**src/rtl/slurm16_uart_tx_responder_if.sv**
```systemverilog
// slurm16 CPU memory-bus signals seen by a memory-mapped responder.
interface slurm16_uart_tx_responder_if;
  logic [15:0] ADDRESS;
  logic [15:0] DATA_IN;
  logic [15:0] DATA_OUT;
  logic        DATA_OE;
  logic        OEb;
  logic        WRb;

  modport master (
    output ADDRESS, DATA_IN, OEb, WRb,
    input  DATA_OUT, DATA_OE
  );

  modport slave (
    input  ADDRESS, DATA_IN, OEb, WRb,
    output DATA_OUT, DATA_OE
  );
endinterface

```
**src/rtl/slurm16_uart_tx_responder.sv**
```systemverilog
// slurm16 memory-bus UART transmitter: TX FIFO plus 8N1 serialiser with
// programmable bit rate. Register window of 4 words at BASE_ADDR.
// Optional interrupt output enabled by defining UART_TX_IRQ_EN.
module slurm16_uart_tx_responder #(
  parameter logic [15:0] BASE_ADDR      = 16'hFF00,
  parameter int unsigned FIFO_DEPTH     = 8,
  parameter logic [15:0] BAUD_DIV_RESET = 16'd433
) (
  input  logic                         CLK,
  input  logic                         RST,
  slurm16_uart_tx_responder_if.slave   bus,
  output logic                         TX,
  output logic                         IRQ
);

  localparam int unsigned PTR_W = (FIFO_DEPTH > 1) ? $clog2(FIFO_DEPTH) : 1;
  localparam int unsigned CNT_W = PTR_W + 1;

  typedef enum logic [1:0] {S_IDLE, S_START, S_DATA, S_STOP} state_t;

  state_t            state_q, state_d;
  logic [7:0]        shift_q, shift_d;
  logic [2:0]        bit_idx_q, bit_idx_d;
  logic [15:0]       bit_cnt_q, bit_cnt_d;
  logic              tx_q, tx_d;
  logic              pop_c;

  logic [7:0]        mem [FIFO_DEPTH];
  logic [PTR_W-1:0]  wr_ptr_q, rd_ptr_q;
  logic [CNT_W-1:0]  count_q;

  logic [15:0]       baud_div_q;
  logic              overflow_q;
  logic              irq_en_q;
  logic [15:0]       data_out_q;
  logic              data_oe_q;

  logic              hit_c, wr_c, rd_c;
  logic [1:0]        offset_c;
  logic              empty_c, full_c, busy_c;
  logic              push_req_c, push_c, drop_c;
  logic [15:0]       status_c, rd_data_c;

  assign hit_c      = (bus.ADDRESS[15:2] == BASE_ADDR[15:2]);
  assign offset_c   = bus.ADDRESS[1:0];
  assign wr_c       = hit_c && !bus.WRb;
  assign rd_c       = hit_c && !bus.OEb && bus.WRb;

  assign empty_c    = (count_q == '0);
  assign full_c     = (count_q == CNT_W'(FIFO_DEPTH));
  assign busy_c     = (state_q != S_IDLE);

  // A pop in the same cycle frees a slot, so a push to a full FIFO still lands.
  assign push_req_c = wr_c && (offset_c == 2'd0);
  assign push_c     = push_req_c && (!full_c || pop_c);
  assign drop_c     = push_req_c && !push_c;

  assign status_c   = {7'b0, irq_en_q, 4'b0, overflow_q, busy_c, full_c, empty_c};

  // Read-data selection; TXDATA is write-only.
  always_comb begin
    rd_data_c = 16'h0000;
    case (offset_c)
      2'd1:    rd_data_c = status_c;
      2'd2:    rd_data_c = baud_div_q;
      default: rd_data_c = 16'h0000;
    endcase
  end

  // Serialiser next-state: each bit lasts bit_cnt reload value + 1 clocks.
  always_comb begin
    state_d   = state_q;
    shift_d   = shift_q;
    bit_idx_d = bit_idx_q;
    bit_cnt_d = bit_cnt_q;
    pop_c     = 1'b0;
    tx_d      = 1'b1;
    case (state_q)
      S_IDLE: begin
        if (!empty_c) begin
          pop_c     = 1'b1;
          shift_d   = mem[rd_ptr_q];
          bit_cnt_d = baud_div_q;
          state_d   = S_START;
        end
      end
      S_START: begin
        if (bit_cnt_q == 16'd0) begin
          bit_cnt_d = baud_div_q;
          bit_idx_d = 3'd0;
          state_d   = S_DATA;
        end else begin
          bit_cnt_d = 16'(bit_cnt_q - 16'd1);
        end
      end
      S_DATA: begin
        if (bit_cnt_q == 16'd0) begin
          bit_cnt_d = baud_div_q;
          if (bit_idx_q == 3'd7) begin
            state_d = S_STOP;
          end else begin
            shift_d   = {1'b0, shift_q[7:1]};
            bit_idx_d = 3'(bit_idx_q + 3'd1);
          end
        end else begin
          bit_cnt_d = 16'(bit_cnt_q - 16'd1);
        end
      end
      S_STOP: begin
        if (bit_cnt_q == 16'd0) begin
          state_d = S_IDLE;
        end else begin
          bit_cnt_d = 16'(bit_cnt_q - 16'd1);
        end
      end
      default: state_d = S_IDLE;
    endcase
    // Line level follows the state being entered so TX stays registered.
    case (state_d)
      S_START: tx_d = 1'b0;
      S_DATA:  tx_d = shift_d[0];
      default: tx_d = 1'b1;
    endcase
  end

  // Serialiser state register; reset forces the line idle immediately.
  always_ff @(posedge CLK or posedge RST) begin
    if (RST) begin
      state_q   <= S_IDLE;
      shift_q   <= 8'h00;
      bit_idx_q <= 3'd0;
      bit_cnt_q <= 16'd0;
      tx_q      <= 1'b1;
    end else begin
      state_q   <= state_d;
      shift_q   <= shift_d;
      bit_idx_q <= bit_idx_d;
      bit_cnt_q <= bit_cnt_d;
      tx_q      <= tx_d;
    end
  end

  // FIFO storage, no reset needed since count gates every read.
  always_ff @(posedge CLK) begin
    if (push_c) mem[wr_ptr_q] <= bus.DATA_IN[7:0];
  end

  // FIFO pointers and occupancy.
  always_ff @(posedge CLK or posedge RST) begin
    if (RST) begin
      wr_ptr_q <= '0;
      rd_ptr_q <= '0;
      count_q  <= '0;
    end else begin
      if (push_c) wr_ptr_q <= PTR_W'(wr_ptr_q + PTR_W'(1));
      if (pop_c)  rd_ptr_q <= PTR_W'(rd_ptr_q + PTR_W'(1));
      count_q <= CNT_W'(count_q + CNT_W'(push_c) - CNT_W'(pop_c));
    end
  end

  // Control registers written over the bus.
  always_ff @(posedge CLK or posedge RST) begin
    if (RST) begin
      baud_div_q <= BAUD_DIV_RESET;
      overflow_q <= 1'b0;
      irq_en_q   <= 1'b0;
    end else begin
      if (drop_c) begin
        overflow_q <= 1'b1;
      end else if (wr_c && (offset_c == 2'd1) && bus.DATA_IN[3]) begin
        overflow_q <= 1'b0;
      end
      if (wr_c && (offset_c == 2'd1)) irq_en_q   <= bus.DATA_IN[8];
      if (wr_c && (offset_c == 2'd2)) baud_div_q <= bus.DATA_IN;
    end
  end

  // Registered read port with one cycle of latency; data holds between reads.
  always_ff @(posedge CLK or posedge RST) begin
    if (RST) begin
      data_out_q <= 16'h0000;
      data_oe_q  <= 1'b0;
    end else begin
      data_oe_q <= rd_c;
      if (rd_c) data_out_q <= rd_data_c;
    end
  end

`ifdef UART_TX_IRQ_EN
  logic irq_q;

  // Interrupt when enabled and the transmitter has fully drained.
  always_ff @(posedge CLK or posedge RST) begin
    if (RST) irq_q <= 1'b0;
    else     irq_q <= irq_en_q && empty_c && !busy_c;
  end

  assign IRQ = irq_q;
`else
  assign IRQ = 1'b0;
`endif

  assign TX           = tx_q;
  assign bus.DATA_OUT = data_out_q;
  assign bus.DATA_OE  = data_oe_q;

endmodule

```
**src/flat_wrapper.sv**
```systemverilog
// flat-port wrapper written by rule: the top's interface ports become plain ports
module slurm16_uart_tx_responder_flat 
#(
  parameter logic [15:0] BASE_ADDR      = 16'hFF00,
  parameter int unsigned FIFO_DEPTH     = 8,
  parameter logic [15:0] BAUD_DIV_RESET = 16'd433
)
  (CLK, RST, TX, IRQ, bus_ADDRESS, bus_DATA_IN, bus_OEb, bus_WRb, bus_DATA_OUT, bus_DATA_OE);
  slurm16_uart_tx_responder_if bus_i ();
  input  logic CLK;
  input  logic RST;
  output logic TX;
  output logic IRQ;
  input wire logic [$bits(bus_i.ADDRESS)-1:0] bus_ADDRESS;
  input wire logic [$bits(bus_i.DATA_IN)-1:0] bus_DATA_IN;
  input wire logic [$bits(bus_i.OEb)-1:0] bus_OEb;
  input wire logic [$bits(bus_i.WRb)-1:0] bus_WRb;
  output wire logic [$bits(bus_i.DATA_OUT)-1:0] bus_DATA_OUT;
  output wire logic [$bits(bus_i.DATA_OE)-1:0] bus_DATA_OE;
  assign bus_i.ADDRESS = bus_ADDRESS;
  assign bus_i.DATA_IN = bus_DATA_IN;
  assign bus_i.OEb = bus_OEb;
  assign bus_i.WRb = bus_WRb;
  assign bus_DATA_OUT = bus_i.DATA_OUT;
  assign bus_DATA_OE = bus_i.DATA_OE;
  slurm16_uart_tx_responder #(.BASE_ADDR(BASE_ADDR), .FIFO_DEPTH(FIFO_DEPTH), .BAUD_DIV_RESET(BAUD_DIV_RESET)) u_core (.CLK(CLK), .RST(RST), .bus(bus_i), .TX(TX), .IRQ(IRQ));
endmodule
```
**config.mk**
```make
export PLATFORM = ihp-sg13g2
export DESIGN_NAME = slurm16_uart_tx_responder_flat
export DESIGN_NICKNAME = d
export VERILOG_FILES = /design/src/rtl/slurm16_uart_tx_responder_if.sv /design/src/rtl/slurm16_uart_tx_responder.sv /design/src/flat_wrapper.sv
export SDC_FILE = /design/constraint.sdc
export NUM_CORES = 1
export LEC_CHECK = 0
export ABC_AREA = 1
export BUFFER_PORTS_ARGS = -buffer_cell sg13g2_buf_2
export CAP_MARGIN = 20
export CORE_ASPECT_RATIO = 0.6
export CORE_MARGIN = 17
export CORE_UTILIZATION = 30
export CTS_CLUSTER_DIAMETER = 150
export DETAILED_ROUTE_END_ITERATION = 8
export PLACE_DENSITY = 0.57
export RECOVER_POWER = 100
export SLEW_MARGIN = 25
export SYNTH_ARGS = -nofsm -noshare
export SYNTH_HDL_FRONTEND = slang
export SYNTH_SLANG_ARGS = --single-unit
```
**constraint.sdc**
```tcl
create_clock -name CLK -period 2.6 [get_ports CLK]
set_input_delay 0.52 -clock CLK [delete_from_list [all_inputs] [get_ports CLK]]
set_output_delay 0.52 -clock CLK [all_outputs]
set_load 0.02 [all_outputs]
```
**ihp-sg13g2_excerpts/config.mk**
```make
# Excerpt of ihp-sg13g2/config.mk
# A value set with ?= is a default, which the design's own settings replace.
export DONT_USE_CELLS += \
sg13g2_lgcp_1 \
sg13g2_sighold \
sg13g2_slgcp_1 \
sg13g2_dfrbp_2
export CORE_MARGIN ?= 17.5
export PLACE_DENSITY ?= 0.65
export MIN_ROUTING_LAYER    ?= Metal2
export MAX_ROUTING_LAYER    ?= Metal5
```
**ihp-sg13g2_excerpts/tech.lef**
```lef
# Excerpt of ihp-sg13g2/lef/sg13g2_tech.lef
LAYER Metal2
  TYPE ROUTING ;
  DIRECTION VERTICAL ;
  PITCH 0.48 ;
  WIDTH 0.20 ;
END Metal2
LAYER Metal3
  TYPE ROUTING ;
  DIRECTION HORIZONTAL ;
  PITCH 0.42 ;
  WIDTH 0.20 ;
END Metal3
LAYER Metal4
  TYPE ROUTING ;
  DIRECTION VERTICAL ;
  PITCH 0.48 ;
  WIDTH 0.20 ;
END Metal4
LAYER Metal5
  TYPE ROUTING ;
  DIRECTION HORIZONTAL ;
  PITCH 0.42 ;
  WIDTH 0.20 ;
END Metal5
# Excerpt of ihp-sg13g2/lef/sg13g2_stdcell.lef
SITE CoreSite
  CLASS CORE ;
  SIZE 0.48 BY 3.78 ;
END CoreSite
```
**ihp-sg13g2_excerpts/setRC.tcl**
```tcl
# Excerpt of ihp-sg13g2/setRC.tcl
# kohm/um and pF/um, for estimates until the routed wires are extracted.
set_layer_rc -layer Metal2 -resistance 2.53519E-03 -capacitance 1.69121E-04
set_layer_rc -layer Metal3 -resistance 1.54329E-03 -capacitance 1.82832E-04
set_layer_rc -layer Metal4 -resistance 6.31424E-04 -capacitance 1.66454E-04
set_layer_rc -layer Metal5 -resistance 6.84051E-04 -capacitance 8.57431E-05
set_wire_rc -signal -resistance 2.07259E-03 -capacitance 1.73072E-04
set_wire_rc -clock -resistance 2.48603E-03 -capacitance 1.44812E-04
```
**ihp-sg13g2_excerpts/cells.lib**
```liberty
/* An excerpt, not the whole library; the values are those that the flow read. Cells: for some kinds
   of gate, the type with the most instances after synthesis (run 1). Some cells of the worst setup
   path after synthesis (run 1) are included. Delay tables are given for some arcs of that path, cut
   to the rows and columns near its slews and loads. The other tables are samples, cut to their
   first index points. Other cells, attributes and tables are omitted. */
/* ihp-sg13g2/lib/sg13g2_stdcell_typ_1p20V_25C.lib */
library (sg13g2_stdcell_typ_1p20V_25C) {
  delay_model : table_lookup;
  capacitive_load_unit (1,pf);
  leakage_power_unit : "1pW";
  time_unit : "1ns";
  voltage_unit : "1V";
  nom_temperature : 25;
  nom_voltage : 1.2;
  operating_conditions (sg13g2_stdcell_typ_1p20V_25C) {
    process : 1;
    temperature : 25;
    voltage : 1.2;
  }
  lu_table_template (TIMING_DELAY_7x7ds1) {
    variable_1 : input_net_transition;
    variable_2 : total_output_net_capacitance;
  }
  power_lut_template (passive_POWER_7x1ds1) {
    variable_1 : input_transition_time;
  }
  cell (sg13g2_buf_1) {
    area : 7.2576;
    cell_leakage_power : 110.317;
    pin (X) {
      direction : "output";
      function : "A";
    }
    pin (A) {
      direction : "input";
      capacitance : 0.00226339;
      rise_capacitance : 0.00229273;
      fall_capacitance : 0.00223405;
    }
  }
  cell (sg13g2_dfrbpq_1) {
    area : 48.9888;
    cell_leakage_power : 510.516;
    pin (Q) {
      direction : "output";
      function : "IQ";
    }
    pin (CLK) {
      direction : "input";
      capacitance : 0.00276968;
      rise_capacitance : 0.00296935;
      fall_capacitance : 0.00253673;
      internal_power () {
        rise_power (passive_POWER_7x1ds1) {
          index_1 ("0.0186, 0.0966");
          values ( \
            "0.0110468, 0.0106605" \
          );
        }
      }
    }
    pin (D) {
      direction : "input";
      capacitance : 0.00141962;
      rise_capacitance : 0.00140953;
      fall_capacitance : 0.00142972;
    }
    pin (RESET_B) {
      direction : "input";
      capacitance : 0.00508666;
      rise_capacitance : 0.00509659;
      fall_capacitance : 0.00507838;
    }
    ff (IQ,IQN) {
      clear : "RESET_B'";
      clocked_on : "CLK";
      next_state : "D";
    }
  }
  cell (sg13g2_inv_1) {
    area : 5.4432;
    cell_leakage_power : 63.0032;
    pin (Y) {
      direction : "output";
      function : "!(A)";
      timing () {
        related_pin : "A";
        timing_sense : negative_unate;
        timing_type : combinational;
        cell_fall (TIMING_DELAY_7x7ds1) {
          index_1 ("0.0966, 0.174");
          index_2 ("0.001, 0.0234");
          values ( \
            "0.0396842, 0.11785", \
            "0.0504068, 0.151895" \
          );
        }
      }
    }
    pin (A) {
      direction : "input";
      capacitance : 0.00286745;
      rise_capacitance : 0.0029192;
      fall_capacitance : 0.00281571;
    }
  }
  cell (sg13g2_nand2_1) {
    area : 7.2576;
    cell_leakage_power : 81.2456;
    pin (Y) {
      direction : "output";
      function : "!(A*B)";
    }
    pin (A) {
      direction : "input";
      capacitance : 0.00288593;
      rise_capacitance : 0.00292764;
      fall_capacitance : 0.00284422;
    }
    pin (B) {
      direction : "input";
      capacitance : 0.00297812;
      rise_capacitance : 0.00309603;
      fall_capacitance : 0.0028602;
    }
  }
  cell (sg13g2_nand3_1) {
    area : 9.072;
    pin (Y) {
      direction : "output";
      function : "!(A*B*C)";
      timing () {
        related_pin : "A";
        timing_sense : negative_unate;
        timing_type : combinational;
        cell_fall (TIMING_DELAY_7x7ds1) {
          index_1 ("0.0186, 0.0966");
          index_2 ("0.001, 0.0234");
          values ( \
            "0.0439296, 0.180243", \
            "0.0694206, 0.217081" \
          );
        }
      }
    }
    pin (A) {
      direction : "input";
      capacitance : 0.00287977;
      rise_capacitance : 0.00291574;
      fall_capacitance : 0.0028438;
    }
    pin (B) {
      direction : "input";
      capacitance : 0.00300949;
      rise_capacitance : 0.00311491;
      fall_capacitance : 0.00290407;
    }
    pin (C) {
      direction : "input";
      capacitance : 0.00297917;
      rise_capacitance : 0.00310025;
      fall_capacitance : 0.00285809;
    }
  }
  cell (sg13g2_nor3_1) {
    area : 9.072;
    pin (Y) {
      direction : "output";
      function : "!(A+B+C)";
      timing () {
        related_pin : "C";
        timing_sense : negative_unate;
        timing_type : combinational;
        cell_rise (TIMING_DELAY_7x7ds1) {
          index_1 ("0.0186, 0.0966");
          index_2 ("0.001, 0.0234, 0.039");
          values ( \
            "0.05497, 0.255903, 0.392517", \
            "0.079928, 0.28532, 0.42247" \
          );
        }
      }
    }
    pin (A) {
      direction : "input";
      capacitance : 0.00301098;
      rise_capacitance : 0.00297013;
      fall_capacitance : 0.00305182;
    }
    pin (B) {
      direction : "input";
      capacitance : 0.00302226;
      rise_capacitance : 0.00301265;
      fall_capacitance : 0.00303188;
    }
    pin (C) {
      direction : "input";
      capacitance : 0.00289876;
      rise_capacitance : 0.00297618;
      fall_capacitance : 0.00282134;
    }
  }
  cell (sg13g2_o21ai_1) {
    area : 9.072;
    cell_leakage_power : 126.64;
    pin (Y) {
      direction : "output";
      function : "!((A1+A2)*B1)";
      timing () {
        related_pin : "A2";
        timing_sense : negative_unate;
        timing_type : combinational;
        cell_rise (TIMING_DELAY_7x7ds1) {
          index_1 ("0.0966, 0.174");
          index_2 ("0.001, 0.0234");
          values ( \
            "0.0878974, 0.251992", \
            "0.108542, 0.286795" \
          );
        }
      }
    }
    pin (A1) {
      direction : "input";
      capacitance : 0.00337155;
      rise_capacitance : 0.00346418;
      fall_capacitance : 0.00327892;
    }
    pin (A2) {
      direction : "input";
      capacitance : 0.0033406;
      rise_capacitance : 0.00352754;
      fall_capacitance : 0.00315366;
    }
    pin (B1) {
      direction : "input";
      capacitance : 0.00320963;
      rise_capacitance : 0.00329962;
      fall_capacitance : 0.00311964;
    }
  }
}
```
* After elaboration in Yosys (flattened, before gate mapping)
Memories as Yosys holds them, arrays and structs flattened. Index checks and enable logic that the tools add are counted.
Word-level totals: flip-flop bits (word level) 75, bits in writable memories 64, input bits 36, output and inout bits 19, word-level logic and storage cells 88, memories kept 1
Memories:
- u_core.mem | words 8, width 8, rd ports 1, clocked after memory_dff 0, wr ports 1, line slurm16_uart_tx_responder.sv:28 | logic [7:0] mem [FIFO_DEPTH];
Operators by class: add/sub/neg operators 6, equality and inequality tests 15, mux-type cells 26, reductions and logical operators 26
Operator list (number):
- 16-bit 2-to-1 mux | 3
- 16-bit case mux with 3 select lines | 1
- 16-bit case mux with 2 select lines | 1
- 8-bit 2-to-1 mux | 3
- 16-bit logical NOT | 1
- 8-bit case mux with 2 select lines | 1
- 16-bit by 1-bit subtractor with 16-bit output (second input constant) | 1
- 14-bit == test (second input constant) | 1
- 2-bit 2-to-1 mux | 5
- 3-bit by 1-bit adder with 3-bit output (second input constant) | 3
- 1-bit logical AND | 9
- 3-bit 2-to-1 mux | 3
- 2-bit == test (second input constant) | 4
- 2-bit case mux with 4 select lines | 1
- 4-bit AND reduction | 2
- 2-bit nonzero test | 4
- 2-bit by 1-bit == test with 1-bit output (second input constant) | 3
- 1-bit 2-to-1 mux | 6
- 2-bit inequality test (second input constant) | 3
- 3-bit case mux with 2 select lines | 1
- 4-bit by 1-bit adder with 4-bit output | 1
- 4-bit == test (second input constant) | 1
- 1-bit logical NOT | 4
- 2-bit logical NOT | 2
- other kinds (8) | 9

* Logic depth before layout (Yosys ltp)
Gate-level depths: netlist (run 1).
word-level depth 8, mapped depth 13, mapped depth without buffers 13

* Worst setup path before layout (run 1)
Ideal clock, no wire load.
path kind input -> register, start point in bus_ADDRESS[4], end point mem u_core.mem[3][0], arrival time 1.849 ns, data required time 2.470 ns, path slack 0.621 ns, stages on the path 11, cells stage by stage nor4_1 -> nand2_1 -> nor3_1 -> and2_1 -> nand3_1 -> nor2_1 -> inv_1 -> nor2_1 -> nand2_1 -> buf_1 -> o21ai_1
On the way: longest elaborated chain between the ends 6
RTL lines:
- start, declared | line flat_wrapper.sv:14 | input wire logic [$bits(bus_i.ADDRESS)-1:0] bus_ADDRESS;
- 14-bit == test | line slurm16_uart_tx_responder.sv:44 | assign hit_c = (bus.ADDRESS[15:2] == BASE_ADDR[15:2]);
- 1-bit logical AND | line slurm16_uart_tx_responder.sv:46 | assign wr_c = hit_c && !bus.WRb;
- 1-bit logical AND | line slurm16_uart_tx_responder.sv:54 | assign push_req_c = wr_c && (offset_c == 2'd0);
- 1-bit logical AND | line slurm16_uart_tx_responder.sv:55 | assign push_c = push_req_c && (!full_c || pop_c);
- 1-bit 2-to-1 mux | line slurm16_uart_tx_responder.sv:145 | if (push_c) mem[wr_ptr_q] <= bus.DATA_IN[7:0];
- 1-bit 2-to-1 mux (not written as such) | line slurm16_uart_tx_responder.sv:145
- end, declared | line slurm16_uart_tx_responder.sv:28
No other way between the ends.

* Worst setup path in the final report (run 1)
start point reg u_core.bit_cnt_q[0], end point reg u_core.tx_q, in the netlist u_core.TX
On the way: longest elaborated chain between the ends 5, elaborated cells on any way between the ends 10, those cells by class eq/ne: 2; mux: 7; reduce/logical: 1
RTL lines:
- start, declared | line slurm16_uart_tx_responder.sv:24 | logic [15:0] bit_cnt_q, bit_cnt_d;
- start signal, assigned | line slurm16_uart_tx_responder.sv:138 | bit_cnt_q <= bit_cnt_d;
- 16-bit logical NOT * | line slurm16_uart_tx_responder.sv:88, slurm16_uart_tx_responder.sv:97, slurm16_uart_tx_responder.sv:110
- 2-bit 2-to-1 mux, on equally long branches | line slurm16_uart_tx_responder.sv:110, slurm16_uart_tx_responder.sv:88, slurm16_uart_tx_responder.sv:97
- 2-bit case mux with 4 select lines | line slurm16_uart_tx_responder.sv:78 | case (state_q)
- 2-bit == test / 2-bit by 1-bit == test with 1-bit output (equally long branches) | line slurm16_uart_tx_responder.sv:119 | case (state_d)
- 1-bit case mux with 2 select lines * | line slurm16_uart_tx_responder.sv:119
- end signal, assigned | line slurm16_uart_tx_responder.sv:139 | tx_q <= tx_d;
- end, declared | line slurm16_uart_tx_responder.sv:25 | logic tx_q, tx_d;
Every way passes the cells marked *; elsewhere a longest branch is shown, timed or not. The select of a mux whose other input is x is not followed. A chain may end at the register's enable or synchronous reset.

* Cells and area after synthesis (run 1), for the excerpt's cell types
Cells by type:
- nand2_1 | number 161, total area 1168.5 µm²
- dfrbpq_1 | number 139, total area 6809.4 µm²
- o21ai_1 | number 109, total area 988.8 µm²
- nand3_1 | number 63, total area 571.5 µm²
- inv_1 | number 56, total area 304.8 µm²
- buf_1 | number 29, total area 210.5 µm²
- nor3_1 | number 3, total area 27.2 µm²
- types not in the excerpt (22) | number 181, total area 1953.4 µm²
- total | number 741, total area 12034.2 µm²

* Slew, load and delay along the worst setup path after synthesis (run 1)
Ideal clock, no wire load.
Start of the path: path kind input -> register, arrival at the input port 0.5200 ns
Arcs:
- nor4_1 | timing arc A -> Y, edge in and out fall -> rise, slew at the input 0.0000 ns, fanout 1, output load 0.0029 pF, arc delay 0.1328 ns, output arrival 0.6528 ns
- nand2_1 | timing arc A -> Y, edge in and out rise -> fall, slew at the input 0.1117 ns, fanout 1, output load 0.0028 pF, arc delay 0.0650 ns, output arrival 0.7177 ns
- nor3_1 | timing arc C -> Y, edge in and out fall -> rise, slew at the input 0.0459 ns, fanout 2, output load 0.0055 pF, arc delay 0.1042 ns, output arrival 0.8219 ns
- and2_1 | timing arc A -> X, edge in and out rise -> rise, slew at the input 0.1114 ns, fanout 3, output load 0.0088 pF, arc delay 0.1268 ns, output arrival 0.9486 ns
- nand3_1 | timing arc A -> Y, edge in and out rise -> fall, slew at the input 0.0511 ns, fanout 2, output load 0.0061 pF, arc delay 0.0868 ns, output arrival 1.0355 ns
- nor2_1 | timing arc B -> Y, edge in and out fall -> rise, slew at the input 0.0793 ns, fanout 4, output load 0.0160 pF, arc delay 0.1487 ns, output arrival 1.1842 ns
- inv_1 | timing arc A -> Y, edge in and out rise -> fall, slew at the input 0.1536 ns, fanout 4, output load 0.0114 pF, arc delay 0.0917 ns, output arrival 1.2758 ns
- nor2_1 | timing arc B -> Y, edge in and out fall -> rise, slew at the input 0.0657 ns, fanout 4, output load 0.0139 pF, arc delay 0.1298 ns, output arrival 1.4056 ns
- nand2_1 | timing arc A -> Y, edge in and out rise -> fall, slew at the input 0.1359 ns, fanout 8, output load 0.0221 pF, arc delay 0.1767 ns, output arrival 1.5823 ns
- buf_1 | timing arc A -> X, edge in and out fall -> fall, slew at the input 0.1485 ns, fanout 10, output load 0.0312 pF, arc delay 0.1739 ns, output arrival 1.7562 ns
- o21ai_1 | timing arc A2 -> Y, edge in and out fall -> rise, slew at the input 0.1042 ns, fanout 1, output load 0.0014 pF, arc delay 0.0930 ns, output arrival 1.8492 ns
End of the path: arrival time 1.8492 ns, data required time 2.4699 ns, path slack 0.6207 ns

==> impl_results.html, run 1 <==
<table>
<tr><th>Metric</th><th>Value</th></tr>
<tr><th colspan="2">Finish</th></tr>
<tr><td>Post-Route Utilization</td><td>between 30% and 40%</td></tr>
<tr><td>Total Nets Final</td><td>roughly 980</td></tr>
<tr><td>Diodes inserted</td><td>0</td></tr>
<tr><td>Area grow syn2layout</td><td>21.92%</td></tr>
<tr><td>Share of layout cells above drive strength 1</td><td>between 10 and 15%</td></tr>
<tr><td>Final cell area excluding filler cells</td><td>between 0.01 and 0.015 mm^2</td></tr>
<tr><td>Layout filler cell count</td><td>approximately 2500</td></tr>
<tr><th colspan="2">STA</th></tr>
<tr><td>Total Negative Setup Slacks</td><td>0 ns</td></tr>
<tr><td>Number of failing setup endpoints in the final timing report</td><td>0</td></tr>
<tr><td>Largest clock skew in the final design</td><td>a little over 0.008 ns</td></tr>
<tr><td>Final critical-path share of the clock period</td><td>88.33%</td></tr>
<tr><td>Highest Clock Rate</td><td>around 440 MHz</td></tr>
<tr><td>Min setup slack post-route</td><td>0.3034 ns</td></tr>
<tr><td>Final number of max-transition violations</td><td>0</td></tr>
<tr><td>Worst slack on hold paths</td><td>between 0.2 and 0.3 ns</td></tr>
<tr><td>Transition time at the pin with the least slew margin</td><td>approximately 0.30 ns</td></tr>
<tr><td>Final critical path time including I/O delays and setup</td><td>2.297 ns</td></tr>
<tr><td>Number of max-fanout violations in the final report</td><td>1</td></tr>
<tr><td>RSZ-0062 raised after global routing</td><td>no</td></tr>
<tr><td>Slew margin rel.</td><td>between 80% and 90%</td></tr>
<tr><td>Final number of hold-violating endpoints</td><td>0</td></tr>
<tr><th colspan="2">GRT</th></tr>
<tr><td>Initial antenna violation count</td><td>0</td></tr>
<tr><td>First-pass GRT wire length</td><td>38410 um</td></tr>
<tr><td>Most crowded layer after global routing</td><td>Metal3</td></tr>
<tr><td>GR Metal3 Demand/Resource</td><td>roughly 13%</td></tr>
<tr><td>Maximum number of pins on one net before global-route repair</td><td>17</td></tr>
<tr><td>Global Route Usage Sum</td><td>about 6%</td></tr>
<tr><td>Metal4 track demand over resource in global routing</td><td>0%</td></tr>
<tr><td>Remaining global-route overflow</td><td>0</td></tr>
<tr><td>Metal2 demand-to-capacity share in global routing</td><td>~11%</td></tr>
<tr><td>Via count of the first global-routing pass</td><td>between 5000 and 6000</td></tr>
<tr><th colspan="2">Logic synthesis</th></tr>
<tr><td>Average footprint of a synthesized cell</td><td>~16 um^2</td></tr>
<tr><td>Mapped Cells</td><td>about 740</td></tr>
<tr><td>Area share of xor/xnor cells in the synthesized design</td><td>under 10%</td></tr>
<tr><td>Count leader, synth</td><td>nand2_1</td></tr>
<tr><td>Synthesized cell area</td><td>between 0.01 and 0.015 mm^2</td></tr>
<tr><td>Most area-hungry cell type in the Yosys netlist</td><td>dfrbpq_1</td></tr>
<tr><td>Yosys cell types</td><td>29</td></tr>
<tr><td>Main synth FF type</td><td>dfrbpq_1</td></tr>
<tr><td>Ranking of synthesized cells by area</td><td>dfrbpq_1 (57%), nand2_1 (9.7%), o21ai_1 (8.2%)</td></tr>
<tr><td>Multiplexer area fraction after synthesis</td><td>~1.2%</td></tr>
<tr><td>Fraction of the mapped netlist area in compound gates</td><td>12.24%</td></tr>
<tr><td>Proportion of synthesized chip area in sequential cells</td><td>56.58%</td></tr>
<tr><td>Area share of and/or/nand/nor cells after synthesis</td><td>between 20% and 30%</td></tr>
<tr><td>Number of flip-flops and latches in the synthesized netlist</td><td>~140</td></tr>
<tr><td>Synth top cells by count</td><td>nand2_1 (161), dfrbpq_1 (139), o21ai_1 (109)</td></tr>
<tr><td>Main combinational cell family by area after synthesis</td><td>simple AND/OR/NAND/NOR gates</td></tr>
<tr><td>Yosys synthesis warning count</td><td>1</td></tr>
<tr><td>Fraction of post-synthesis cell area in the top cell type by area</td><td>between 50% and 60%</td></tr>
<tr><th colspan="2">Drt</th></tr>
<tr><td>Total wirelength of the detailed-routed design</td><td>roughly 25000 um</td></tr>
<tr><td>Number of vias per cell</td><td>around 5.7</td></tr>
<tr><td>Routed Metal2 length</td><td>about 10000 um</td></tr>
<tr><td>Metal3 wirelength from detailed routing</td><td>14530 um</td></tr>
<tr><td>Drt initial violations</td><td>175</td></tr>
<tr><td>Remaining antenna violation count after routing</td><td>0</td></tr>
<tr><td>Via count</td><td>between 5000 and 6000</td></tr>
<tr><td>Average wire per standard cell</td><td>between 20 and 30 um</td></tr>
<tr><td>Metal4 Routed Length</td><td>roughly 120 um</td></tr>
<tr><td>Number of detailed-route iterations in the first pass</td><td>5</td></tr>
<tr><td>Detailed-route DRC error count</td><td>0</td></tr>
<tr><th colspan="2">Floorplanning</th></tr>
<tr><td>Number of well taps</td><td>0</td></tr>
<tr><td>Core region area</td><td>about 0.039 mm^2</td></tr>
<tr><td>I/O pin count</td><td>55</td></tr>
<tr><td>Site row count</td><td>40</td></tr>
<tr><td>Initial core utilization</td><td>just over 30%</td></tr>
<tr><td>Y dimension of the die</td><td>about 190 um</td></tr>
<tr><td>Chip Width</td><td>292.6 um</td></tr>
<tr><td>Area of the die</td><td>about 0.055 mm^2</td></tr>
<tr><th colspan="2">Setup path</th></tr>
<tr><td>Worst Path Required</td><td>~2.8 ns</td></tr>
<tr><td>Crit. End Element</td><td>register</td></tr>
<tr><td>Maximum fanout encountered on the critical timing path</td><td>7</td></tr>
<tr><td>Most numerous cell on the critical path</td><td>nand3_1</td></tr>
<tr><td>Type of origin of the critical path</td><td>register</td></tr>
<tr><td>Worst setup path startpoint</td><td>u_core.bit_cnt_q[0]</td></tr>
<tr><td>Crit path max-delay cell type</td><td>nand4_1</td></tr>
<tr><td>Crit path DAT</td><td>2.54 ns</td></tr>
<tr><td>Register-to-register path setup slack</td><td>approximately 0.3 ns</td></tr>
<tr><td>Critical path's largest stage delay</td><td>~0.24 ns</td></tr>
<tr><td>Critical R2R Launch</td><td>u_core.bit_cnt_q[0]</td></tr>
<tr><td>Series of cell instances along the critical path</td><td>nor2_2 -&gt; nand4_1 -&gt; nor3_2 -&gt; nand3_1 -&gt; nor3_2 -&gt; nand3_1 -&gt; nor3_2 -&gt; buf_1 -&gt; buf_1 -&gt; nand3_1 -&gt; nand3_1 -&gt; nand3_1 -&gt; nand2_1</td></tr>
<tr><td>Type of the setup path with the least slack</td><td>register to register</td></tr>
<tr><th colspan="2">Power</th></tr>
<tr><td>Worst vdd rail ir drop</td><td>around 4000 uV</td></tr>
<tr><td>Leakage</td><td>about 1600 nW</td></tr>
<tr><td>PD cells</td><td>between 300 and 400 mW/mm^2</td></tr>
<tr><th colspan="2">Min path</th></tr>
<tr><td>Worst min-delay path startpoint</td><td>u_core.bus.DATA_OUT[10]</td></tr>
<tr><td>Class of the tightest hold or removal check</td><td>register to register</td></tr>
<tr><th colspan="2">CTS</th></tr>
<tr><td>TritonCTS clock tree</td><td>built</td></tr>
<tr><td>Resize count post-CTS</td><td>0</td></tr>
<tr><td>Source-to-sink clock delay at the later pin of the worst-skew pair</td><td>between 0.3 and 0.4 ns</td></tr>
<tr><td>Post-CTS Hold Fix Bufs</td><td>0</td></tr>
<tr><td>Num CTS Buffers</td><td>between 40 and 50</td></tr>
<tr><td>CTS Sinks</td><td>139</td></tr>
<tr><td>Depth of the CTS H-tree</td><td>5</td></tr>
<tr><td>Number of buffers on the longest clock path</td><td>3</td></tr>
<tr><td>Post-CTS Setup Repair Bufs</td><td>0</td></tr>
<tr><td>Root buf cell</td><td>buf_8</td></tr>
<tr><td>Clock-pin transition on the worst setup and hold timing paths</td><td>0.03 ns</td></tr>
<tr><th colspan="2">Outcome</th></tr>
<tr><td>Violated checks</td><td>max-fanout violations</td></tr>
<tr><td>Result of the run</td><td>finished, violations left</td></tr>
<tr><th colspan="2">Place</th></tr>
<tr><td>Routability congestion estimate</td><td>around 0.47</td></tr>
<tr><td>Total cell area at the placement stage</td><td>0.01317 mm^2</td></tr>
<tr><td>Post-placement setup slack</td><td>between 0.2 and 0.3 ns</td></tr>
<tr><td>Count of input and output buffers</td><td>53</td></tr>
<tr><td>Estimated wirelength of the detail-placed design</td><td>just under 20000 um</td></tr>
<tr><th colspan="2">Job</th></tr>
<tr><td>Max capacitance violation total</td><td>0</td></tr>
</table>
## worst paths after layout
path / to / depth (start not counted)
min in group asynchronous: u_core.bit_cnt_q[5] / 2
max in group asynchronous: u_core.bit_cnt_q[12] / 5
min: u_core.bus.DATA_OUT[10] / 2
max: u_core.TX / 13
min reg2reg: u_core.bus.DATA_OUT[10] / 2
max reg2reg: u_core.TX / 13
## layout make-up
cell class / count / area, um^2 / share of cell area, %
Sequential cell: 139 / 6809 / 46.41
Clock inverter: 11 / 59.88 / 0.4081
Tie cell: 65 / 471.7 / 3.215
Multi-Input combinational cell: 508 / 4541 / 30.95
Inverter: 58 / 321.1 / 2.189
Clock buffer: 49 / 1504 / 10.25
Timing Repair Buffer: 124 / 965.3 / 6.578
## cells by family (layout without fill, tap and decap cells)
logic type,after synthesis,after routing
AO/OA/AOI/OAI,157,157
multiplexers,8,8
AND/OR/NAND/NOR,325,325
other,2,65
buffers and inverters,92,242
flip-flops,139,139
XOR/XNOR,18,18
## routing by layer
metal | up-vias | part of all wire, %
Metal2 | 2484 | 42
Metal5 | - | 0
Metal3 | 35 | 58
Metal4 | 0 | 0.47
Metal1 | 2918 | -
## worst max-delay path: cells and delay by family, from the launching register on
kind          cells  cell delay, ns
buf+inv           2            0.36
flops             1            0.21
simple gates     11            1.60
## power by group
part / switching [mW] / total [mW] / internal (mW)
clock: 0.797 / 2.63 / 1.83
sequential: 0.0151 / 2.95 / 2.93
combinational: 0.0945 / 0.146 / 0.0510
## cell usage in the layout, fill, tap and decap left out
| cell type | n |
|---|---|
| xor2_1 | 3 |
| buf_1 | 88 |
| tiehi | 64 |
| dfrbpq_1 | 139 |
| nor2_1 | 28 |
| nor3_1 | 3 |
| and2_1 | 3 |
| a21oi_2 | 2 |
| a21o_1 | 1 |
| a21oi_1 | 26 |
| buf_2 | 36 |
| inv_1 | 68 |
| buf_8 | 33 |
| nor3_2 | 3 |
| xnor2_1 | 15 |
| nand2_1 | 163 |
| nand3_1 | 63 |
| nand4_1 | 11 |
| buf_16 | 16 |
| nand2_2 | 1 |
| a22oi_1 | 19 |
| mux2_1 | 8 |
| nor4_1 | 1 |
| tielo | 1 |
| nor2_2 | 5 |
| nand2b_1 | 40 |
| inv_4 | 1 |
| nand2b_2 | 1 |
| nor2b_1 | 3 |
| o21ai_1 | 109 |
## sequential cells by signal, indices dropped and copies added (netlist names), 4 cells and up
| signal | flops |
|---|---|
| u_core.count_q | 4 |
| u_core.bit_cnt_q | 16 |
| u_core.shift_q | 8 |
| u_core.bus.DATA_OUT | 16 |
| u_core.baud_div_q | 16 |
| u_core.mem | 64 |
## metrics by stage
stage / total power [mW] / cells
after floorplan: 3.064 / 804
after global placement: 3.114 / 894
after detailed placement: 3.114 / 894
after CTS: 5.734 / 954
after global routing: 5.858 / 954
final: 5.724 / 954
(Power assumes the default switching activity.)
==> run 2: changes to the inputs <==
--- a/config.mk
+++ b/config.mk
@@ -5,7 +5,6 @@
 export SDC_FILE = /design/constraint.sdc
 export NUM_CORES = 1
 export LEC_CHECK = 0
-export ABC_AREA = 1
 export BUFFER_PORTS_ARGS = -buffer_cell sg13g2_buf_2
 export CAP_MARGIN = 20
 export CORE_ASPECT_RATIO = 0.6
==> impl_results.html, run 2 <==
<table>
<tr><th>Metric</th><th>Value</th></tr>
<tr><th colspan="2">Outcome</th></tr>
<tr><td>Result of the run</td><td>finished, violations left</td></tr>
<tr><td>Violated checks</td><td>max-fanout violations</td></tr>
<tr><th colspan="2">CTS</th></tr>
<tr><td>Post-CTS Setup Repair Bufs</td><td>0</td></tr>
<tr><td>Resize count post-CTS</td><td>0</td></tr>
<tr><td>CTS Sinks</td><td>about 140</td></tr>
<tr><td>Clock-pin transition on the worst setup and hold timing paths</td><td>0.03 ns</td></tr>
<tr><td>Source-to-sink clock delay at the later pin of the worst-skew pair</td><td>0.37 ns</td></tr>
<tr><td>Post-CTS Hold Fix Bufs</td><td>0</td></tr>
<tr><td>Depth of the CTS H-tree</td><td>5</td></tr>
<tr><td>Num CTS Buffers</td><td>49</td></tr>
<tr><td>Number of buffers on the longest clock path</td><td>3</td></tr>
<tr><td>TritonCTS clock tree</td><td>built</td></tr>
<tr><td>Root buf cell</td><td>buf_8</td></tr>
<tr><th colspan="2">Setup path</th></tr>
<tr><td>Critical path's largest stage delay</td><td>between 0.4 and 0.5 ns</td></tr>
<tr><td>Maximum fanout encountered on the critical timing path</td><td>6</td></tr>
<tr><td>Worst Path Buf+Inv</td><td>1</td></tr>
<tr><td>Crit path max-delay family</td><td>simple AND/OR/NAND/NOR gates</td></tr>
<tr><td>Type of the setup path with the least slack</td><td>register to register</td></tr>
<tr><td>Crit path max-delay cell type</td><td>nor4_1</td></tr>
<tr><td>Crit path DAT</td><td>between 2 and 2.5 ns</td></tr>
<tr><td>Series of cell instances along the critical path</td><td>nor4_1 -&gt; and2_1 -&gt; nand3_1 -&gt; a21oi_1 -&gt; buf_1 -&gt; o21ai_1 -&gt; a22oi_1</td></tr>
<tr><td>Worst Path Required</td><td>around 2.8 ns</td></tr>
<tr><td>Crit. End Element</td><td>register</td></tr>
<tr><td>Type of origin of the critical path</td><td>register</td></tr>
<tr><th colspan="2">Logic synthesis</th></tr>
<tr><td>Number of flip-flops and latches in the synthesized netlist</td><td>139</td></tr>
<tr><td>Synthesized cell area</td><td>between 0.01 and 0.015 mm^2</td></tr>
<tr><td>Most area-hungry cell type in the Yosys netlist</td><td>dfrbpq_1</td></tr>
<tr><td>Mapped Cells</td><td>601</td></tr>
<tr><td>Average footprint of a synthesized cell</td><td>around 21 um^2</td></tr>
<tr><td>Proportion of synthesized chip area in sequential cells</td><td>between 50% and 60%</td></tr>
<tr><td>Ranking of synthesized cells by area</td><td>dfrbpq_1 (55%), mux2_1 (13%), mux4_1 (4.9%)</td></tr>
<tr><td>Yosys synthesis warning count</td><td>1</td></tr>
<tr><td>Count leader, synth</td><td>dfrbpq_1</td></tr>
<tr><td>Yosys cell types</td><td>39</td></tr>
<tr><td>Main synth FF type</td><td>dfrbpq_1</td></tr>
<tr><td>Synth top cells by count</td><td>dfrbpq_1 (139), mux2_1 (91), nand2_1 (55)</td></tr>
<tr><td>Fraction of post-synthesis cell area in the top cell type by area</td><td>between 50% and 60%</td></tr>
<tr><th colspan="2">STA</th></tr>
<tr><td>Transition time at the pin with the least slew margin</td><td>0.4562 ns</td></tr>
<tr><td>Worst slack on hold paths</td><td>roughly 0.28 ns</td></tr>
<tr><td>Final critical path time including I/O delays and setup</td><td>around 1.9 ns</td></tr>
<tr><td>Final critical-path share of the clock period</td><td>72.00%</td></tr>
<tr><td>Number of max-fanout violations in the final report</td><td>1</td></tr>
<tr><td>Final number of hold-violating endpoints</td><td>0</td></tr>
<tr><td>RSZ-0062 raised after global routing</td><td>no</td></tr>
<tr><td>Total Negative Setup Slacks</td><td>0 ns</td></tr>
<tr><td>Highest Clock Rate</td><td>roughly 530 MHz</td></tr>
<tr><td>Slew margin rel.</td><td>just over 80%</td></tr>
<tr><td>Final number of max-transition violations</td><td>0</td></tr>
<tr><td>Number of failing setup endpoints in the final timing report</td><td>0</td></tr>
<tr><td>Largest clock skew in the final design</td><td>between 0.009 and 0.01 ns</td></tr>
<tr><th colspan="2">Job</th></tr>
<tr><td>Max capacitance violation total</td><td>0</td></tr>
<tr><th colspan="2">Finish</th></tr>
<tr><td>Post-Route Utilization</td><td>a little over a third</td></tr>
<tr><td>Most flop-heavy register</td><td>u_core.mem</td></tr>
<tr><td>Commonest non-fill, non-tap cells in the layout</td><td>dfrbpq_1 (139), mux2_1 (91), buf_1 (76), tiehi (64), nand2_1 (55)</td></tr>
<tr><td>Share of layout cells above drive strength 1</td><td>between 10 and 15%</td></tr>
<tr><td>Layout filler cell count</td><td>about 2500</td></tr>
<tr><td>Non-Filler Instances</td><td>between 700 and 800</td></tr>
<tr><td>Total Nets Final</td><td>roughly 800</td></tr>
<tr><td>Diodes inserted</td><td>0</td></tr>
<tr><td>Area grow syn2layout</td><td>18.25%</td></tr>
<tr><td>Number of flip-flops in the largest register</td><td>between 60 and 70</td></tr>
<tr><td>Most common cell after layout, fill and taps aside</td><td>dfrbpq_1</td></tr>
<tr><th colspan="2">GRT</th></tr>
<tr><td>Global Route Usage Sum</td><td>approximately 5.5%</td></tr>
<tr><td>First-pass GRT wire length</td><td>approximately 36000 um</td></tr>
<tr><td>Remaining global-route overflow</td><td>0</td></tr>
<tr><td>Maximum number of pins on one net before global-route repair</td><td>17</td></tr>
<tr><td>Initial antenna violation count</td><td>0</td></tr>
<tr><td>Via count of the first global-routing pass</td><td>~5200</td></tr>
<tr><th colspan="2">Min path</th></tr>
<tr><td>Class of the tightest hold or removal check</td><td>register to register</td></tr>
<tr><th colspan="2">Power</th></tr>
<tr><td>PD cells</td><td>377.8 mW/mm^2</td></tr>
<tr><td>Worst vdd rail ir drop</td><td>approximately 3500 uV</td></tr>
<tr><td>Leakage</td><td>approximately 1700 nW</td></tr>
<tr><th colspan="2">Floorplanning</th></tr>
<tr><td>Core region area</td><td>approximately 0.04 mm^2</td></tr>
<tr><td>Site row count</td><td>41</td></tr>
<tr><td>Chip Width</td><td>297.3 um</td></tr>
<tr><td>Area of the die</td><td>about 0.057 mm^2</td></tr>
<tr><td>Number of well taps</td><td>0</td></tr>
<tr><td>Y dimension of the die</td><td>between 150 and 200 um</td></tr>
<tr><td>I/O pin count</td><td>between 50 and 60</td></tr>
<tr><td>Initial core utilization</td><td>30.66%</td></tr>
<tr><th colspan="2">Drt</th></tr>
<tr><td>Number of detailed-route iterations in the first pass</td><td>4</td></tr>
<tr><td>Remaining antenna violation count after routing</td><td>0</td></tr>
<tr><td>Routed Metal2 length</td><td>10420 um</td></tr>
<tr><td>Detailed-route DRC error count</td><td>0</td></tr>
<tr><td>Via count</td><td>around 4700</td></tr>
<tr><td>Metal3 wirelength from detailed routing</td><td>between 10000 and 15000 um</td></tr>
<tr><td>Total wirelength of the detailed-routed design</td><td>around 23000 um</td></tr>
<tr><td>Metal4 Routed Length</td><td>about 150 um</td></tr>
<tr><td>Average wire per standard cell</td><td>29.86 um</td></tr>
<tr><td>Number of vias per cell</td><td>roughly 6.0</td></tr>
<tr><td>Drt initial violations</td><td>approximately 190</td></tr>
<tr><th colspan="2">Place</th></tr>
<tr><td>Routability congestion estimate</td><td>0.4636</td></tr>
<tr><td>Estimated wirelength of the detail-placed design</td><td>about 17000 um</td></tr>
<tr><td>Number of cells in the design after placement</td><td>slightly above 700</td></tr>
<tr><td>Count of input and output buffers</td><td>53</td></tr>
</table>
[run 2: metal layers]
metal | part of all wire (%) | vias to the layer above | global-route usage [%]
Metal1 | - | 2545 | -
Metal5 | 0.12 | - | 0
Metal4 | 0.65 | 4 | 0
Metal2 | 45 | 2116 | 10.81
Metal3 | 55 | 56 | 11.14
[run 2: worst paths after layout]
path,startpoint,to,slack [ns],depth (start not counted)
min in group asynchronous,RST,u_core.wr_ptr_q[0],0.51,2
max reg2reg,u_core.bit_cnt_q[4],u_core.bit_cnt_q[5],0.73,7
min reg2reg,u_core.bus.DATA_OUT[3],u_core.bus.DATA_OUT[3],0.28,2
max,u_core.bit_cnt_q[4],u_core.bit_cnt_q[5],0.73,7
min,u_core.bus.DATA_OUT[3],u_core.bus.DATA_OUT[3],0.28,2
max in group asynchronous,RST,u_core.bit_cnt_q[13],1.42,5
[run 2: final cells by class]
type | instances | area, um^2 | area share (%)
clock buffer | 49 | 1504 | 10.20
clock inverter | 11 | 59.88 | 0.4059
inverter | 26 | 143.3 | 0.9716
multi-input combinational | 382 | 4895 | 33.18
sequential | 139 | 6809 | 46.16
tie | 65 | 471.7 | 3.198
timing repair buffer | 111 | 869.1 | 5.891
[run 2: through the flow]
stage               power, mW  area (um^2)  setup slack [ns]
floorplan               2.936        12930            0.5677
global placement        2.968        13280            0.5928
detailed placement      2.968        13280            0.5808
CTS                     5.591        14850            0.9073
global route            5.704        14750            0.5347
finish                  5.573        14750            0.7281
[run 2: cells by family after synthesis]
kind of cell	after synthesis	synth area share [%]
AOI/OAI and AO/OA	92	7.499
DFF	139	54.58
and+or+nand+nor	174	13.02
buffers and inverters	78	5.614
xor gates and xnor gates	9	1.047
muxes	107	18.12
other	2	0.1164
[run 2: worst reg2reg max path, stage delays in order, from the launching register on]
cell,delay [ns]
dfrbpq_1,0.20
nor4_1,0.41
and2_1,0.21
nand3_1,0.22
a21oi_1,0.32
buf_1,0.19
o21ai_1,0.08
a22oi_1,0.11
[run 2: power breakdown]
part	total, mW	switching, mW	internal [mW]
Clock	2.63	0.793	1.83
Sequential	2.87	0.00184	2.87
Combinational	0.0770	0.0540	0.0230
Total	5.57	0.849	4.72
==> run 3: changes to the inputs <==
--- a/config.mk
+++ b/config.mk
@@ -12,7 +12,7 @@
 export CORE_UTILIZATION = 30
 export CTS_CLUSTER_DIAMETER = 150
 export DETAILED_ROUTE_END_ITERATION = 8
-export PLACE_DENSITY = 0.57
+export PLACE_DENSITY = 0.59
 export RECOVER_POWER = 100
 export SLEW_MARGIN = 25
 export SYNTH_ARGS = -nofsm -noshare
==> constraint.sdc (replaced) <==
create_clock -name CLK -period 1.69 [get_ports CLK]
set_input_delay 0.338 -clock CLK [delete_from_list [all_inputs] [get_ports CLK]]
set_output_delay 0.338 -clock CLK [all_outputs]
set_load 0.02 [all_outputs]
==> impl_results.html, run 3 (synthesized netlist as in run 2, its figures left out) <==
<table>
<tr><th>Metric</th><th>Value</th></tr>
<tr><th colspan="2">Outcome</th></tr>
<tr><td>Result of the run</td><td>finished, violations left</td></tr>
<tr><td>Violated checks</td><td>max-fanout violations</td></tr>
<tr><th colspan="2">Power</th></tr>
<tr><td>PD cells</td><td>between 500 and 600 mW/mm^2</td></tr>
<tr><td>Register share of total power</td><td>around half</td></tr>
<tr><td>Worst vdd rail ir drop</td><td>5816 uV</td></tr>
<tr><td>Switching power</td><td>between 1 and 1.5 mW</td></tr>
<tr><td>Leakage</td><td>~1700 nW</td></tr>
<tr><td>Internal power</td><td>between 7 and 8 mW</td></tr>
<tr><td>Switching part of the total</td><td>between 15 and 20%</td></tr>
<tr><td>Part of the power in combinational logic</td><td>1.4%</td></tr>
<tr><td>Clock network fraction of design power</td><td>47.2%</td></tr>
<tr><th colspan="2">Floorplanning</th></tr>
<tr><td>Number of well taps</td><td>0</td></tr>
<tr><td>Core region area</td><td>between 0.04 and 0.05 mm^2</td></tr>
<tr><td>I/O pin count</td><td>55</td></tr>
<tr><td>Chip Width</td><td>297.3 um</td></tr>
<tr><td>Initial core utilization</td><td>between 30% and 40%</td></tr>
<tr><td>Y dimension of the die</td><td>192.0 um</td></tr>
<tr><td>Area of the die</td><td>between 0.05 and 0.06 mm^2</td></tr>
<tr><td>Site row count</td><td>a little over 40</td></tr>
<tr><th colspan="2">Setup path</th></tr>
<tr><td>Critical register-to-register path endpoint</td><td>u_core.bit_idx_q[2]</td></tr>
<tr><td>Crit path max-delay family</td><td>simple AND/OR/NAND/NOR gates</td></tr>
<tr><td>Type of the setup path with the least slack</td><td>register to register</td></tr>
<tr><td>Most numerous cell on the critical path</td><td>buf_1</td></tr>
<tr><td>Worst Path Buf+Inv</td><td>2</td></tr>
<tr><td>Crit. End Element</td><td>register</td></tr>
<tr><td>Register-to-register path setup slack</td><td>0.16 ns</td></tr>
<tr><td>Critical Path Stages</td><td>8</td></tr>
<tr><td>Critical R2R Launch</td><td>u_core.bit_cnt_q[4]</td></tr>
<tr><td>Cells on worst reg2reg path</td><td>8</td></tr>
<tr><td>Crit path max-delay cell type</td><td>nor3_1</td></tr>
<tr><td>Series of cell instances along the critical path</td><td>nor4_2 -&gt; buf_1 -&gt; nand2_1 -&gt; nor3_1 -&gt; buf_1 -&gt; nand3_1 -&gt; a21oi_1 -&gt; a21o_1</td></tr>
<tr><td>Crit path DAT</td><td>1.78 ns</td></tr>
<tr><td>Worst Path Required</td><td>a little under 2 ns</td></tr>
<tr><td>Maximum fanout encountered on the critical timing path</td><td>8</td></tr>
<tr><td>Type of origin of the critical path</td><td>register</td></tr>
<tr><td>Critical path's largest stage delay</td><td>0.23 ns</td></tr>
<tr><th colspan="2">Finish</th></tr>
<tr><td>Non-Filler Instances</td><td>between 800 and 900</td></tr>
<tr><td>Total Nets Final</td><td>just over 800</td></tr>
<tr><td>Layout filler cell count</td><td>roughly 2500</td></tr>
<tr><td>Area grow syn2layout</td><td>20.11%</td></tr>
<tr><td>Number of flip-flops in the largest register</td><td>64</td></tr>
<tr><td>Most common cell after layout, fill and taps aside</td><td>dfrbpq_1</td></tr>
<tr><td>Diodes inserted</td><td>0</td></tr>
<tr><td>Share of layout cells above drive strength 1</td><td>between 10 and 15%</td></tr>
<tr><td>Commonest non-fill, non-tap cells in the layout</td><td>dfrbpq_1 (139), mux2_1 (91), buf_1 (87), tiehi (64), nand2_1 (56)</td></tr>
<tr><td>Post-Route Utilization</td><td>a little under two fifths</td></tr>
<tr><td>Most flop-heavy register</td><td>u_core.mem</td></tr>
<tr><th colspan="2">CTS</th></tr>
<tr><td>Resize count post-CTS</td><td>0</td></tr>
<tr><td>Post-CTS Hold Fix Bufs</td><td>0</td></tr>
<tr><td>Post-CTS Setup Repair Bufs</td><td>0</td></tr>
<tr><td>Number of buffers on the longest clock path</td><td>3</td></tr>
<tr><td>Root buf cell</td><td>buf_8</td></tr>
<tr><td>Num CTS Buffers</td><td>49</td></tr>
<tr><td>CTS Sinks</td><td>around 140</td></tr>
<tr><td>TritonCTS clock tree</td><td>built</td></tr>
<tr><td>Clock-pin transition on the worst setup and hold timing paths</td><td>about 0.020 ns</td></tr>
<tr><td>Depth of the CTS H-tree</td><td>5</td></tr>
<tr><td>Source-to-sink clock delay at the later pin of the worst-skew pair</td><td>~0.37 ns</td></tr>
<tr><th colspan="2">Drt</th></tr>
<tr><td>Via count</td><td>just under 5000</td></tr>
<tr><td>Average wire per standard cell</td><td>slightly below 30 um</td></tr>
<tr><td>Detailed-route DRC error count</td><td>0</td></tr>
<tr><td>Number of vias per cell</td><td>about 6</td></tr>
<tr><td>Total wirelength of the detailed-routed design</td><td>between 20000 and 25000 um</td></tr>
<tr><td>Routed Metal2 length</td><td>approximately 10000 um</td></tr>
<tr><td>Number of detailed-route iterations in the first pass</td><td>4</td></tr>
<tr><td>Metal4 Routed Length</td><td>around 190 um</td></tr>
<tr><td>Remaining antenna violation count after routing</td><td>0</td></tr>
<tr><td>Drt initial violations</td><td>~170</td></tr>
<tr><td>Highest metal layer with signal wires</td><td>Metal4</td></tr>
<tr><td>Metal3 wirelength from detailed routing</td><td>approximately 13000 um</td></tr>
<tr><th colspan="2">STA</th></tr>
<tr><td>Total Negative Setup Slacks</td><td>0 ns</td></tr>
<tr><td>Final number of hold-violating endpoints</td><td>0</td></tr>
<tr><td>Highest Clock Rate</td><td>654.0 MHz</td></tr>
<tr><td>Min setup slack post-route</td><td>roughly 0.16 ns</td></tr>
<tr><td>Number of max-fanout violations in the final report</td><td>1</td></tr>
<tr><td>Largest clock skew in the final design</td><td>roughly 0.0081 ns</td></tr>
<tr><td>Final number of max-transition violations</td><td>0</td></tr>
<tr><td>Final critical-path share of the clock period</td><td>around 90%</td></tr>
<tr><td>Final critical path time including I/O delays and setup</td><td>roughly 1.5 ns</td></tr>
<tr><td>RSZ-0062 raised after global routing</td><td>no</td></tr>
<tr><td>Slew margin rel.</td><td>87.65%</td></tr>
<tr><td>Number of failing setup endpoints in the final timing report</td><td>0</td></tr>
<tr><td>Transition time at the pin with the least slew margin</td><td>0.3096 ns</td></tr>
<tr><th colspan="2">GRT</th></tr>
<tr><td>Maximum number of pins on one net before global-route repair</td><td>17</td></tr>
<tr><td>Initial antenna violation count</td><td>0</td></tr>
<tr><td>Global Route Usage Sum</td><td>under 10%</td></tr>
<tr><td>Remaining global-route overflow</td><td>0</td></tr>
<tr><td>First-pass GRT wire length</td><td>between 30000 and 40000 um</td></tr>
<tr><td>Via count of the first global-routing pass</td><td>5306</td></tr>
<tr><th colspan="2">Place</th></tr>
<tr><td>Estimated wirelength of the detail-placed design</td><td>around 18000 um</td></tr>
<tr><td>Number of cells in the design after placement</td><td>744</td></tr>
<tr><td>Routability congestion estimate</td><td>roughly 0.46</td></tr>
<tr><td>Post-placement setup slack</td><td>-0.01262 ns</td></tr>
<tr><td>Count of input and output buffers</td><td>53</td></tr>
<tr><th colspan="2">Min path</th></tr>
<tr><td>Endpoint, Worst Hold</td><td>u_core.baud_div_q[14]</td></tr>
<tr><td>Count of cells along the worst hold path</td><td>3</td></tr>
<tr><td>Worst min-delay path startpoint</td><td>bus_DATA_IN[14]</td></tr>
<tr><td>Class of the tightest hold or removal check</td><td>input port to register</td></tr>
<tr><th colspan="2">Job</th></tr>
<tr><td>Max capacitance violation total</td><td>0</td></tr>
</table>
[run 3: cell count changes in the layout (fill, tap and decap cells not counted), moves of 2 or more]
cell,previous run,this run
buf_1,76,87
buf_2,35,41
buf_4,0,3
nor4_1,6,4
nor4_2,3,5
[run 3: worst max-delay path by stage]
stage	from	endpoint	slack, ns
after floorplan	bus_ADDRESS[12]	u_core.mem[3][3]	0.17
after global placement	bus_ADDRESS[12]	u_core.mem[0][3]	0.0005
after detailed placement	bus_ADDRESS[12]	u_core.mem[2][2]	-0.01
after CTS	u_core.bit_cnt_q[13]	u_core.bit_cnt_q[10]	0.22
after global routing	u_core.bit_cnt_q[4]	u_core.shift_q[4]	0.05
final	u_core.bit_cnt_q[4]	u_core.bit_idx_q[2]	0.16
[run 3: power by group through the flow]
stage | clock, mW | combinational [mW] | sequential, mW
detailed placement | 0 | 0.122 | 4.45
finish | 4.06 | 0.121 | 4.41
floorplan | 0 | 0.0658 | 4.45
global placement | 0 | 0.122 | 4.45
CTS | 4.09 | 0.123 | 4.41
global route | 4.26 | 0.136 | 4.41
[run 3: final cells by class]
cell class | count | area [um^2] | share of cell area, %
clock buffer | 49 | 1504 | 10.04
tie | 65 | 471.7 | 3.148
clock inverter | 11 | 59.88 | 0.3996
sequential | 139 | 6809 | 45.44
multi-input combinational | 382 | 4926 | 32.87
timing repair buffer | 132 | 1071 | 7.144
inverter | 26 | 143.3 | 0.9565
[run 3: worst register-to-register path: stages, from the launching register on]
cell and delay [ns]:
dfrbpq_1 0.21, nor4_2 0.18, buf_1 0.13, nand2_1 0.22, nor3_1 0.23, buf_1 0.15, nand3_1 0.11, a21oi_1 0.10
a21o_1 0.09
[run 3: routing by layer]
layer,vias to the layer above,track usage [%]
Metal4,0,0
Metal3,41,11.28
Metal2,2215,10.78
Metal1,2587,-
Metal5,-,0
[run 3: per-stage QoR]
step	power (mW)	hold slack, ns	instance area, um^2
after detailed placement	4.570	0.2752	13580
final	8.592	0.1317	14990
after global routing	8.810	0.09675	14990
after floorplan	4.513	0.2606	12930
after global placement	4.569	0.2752	13580
after CTS	8.619	0.1023	15140
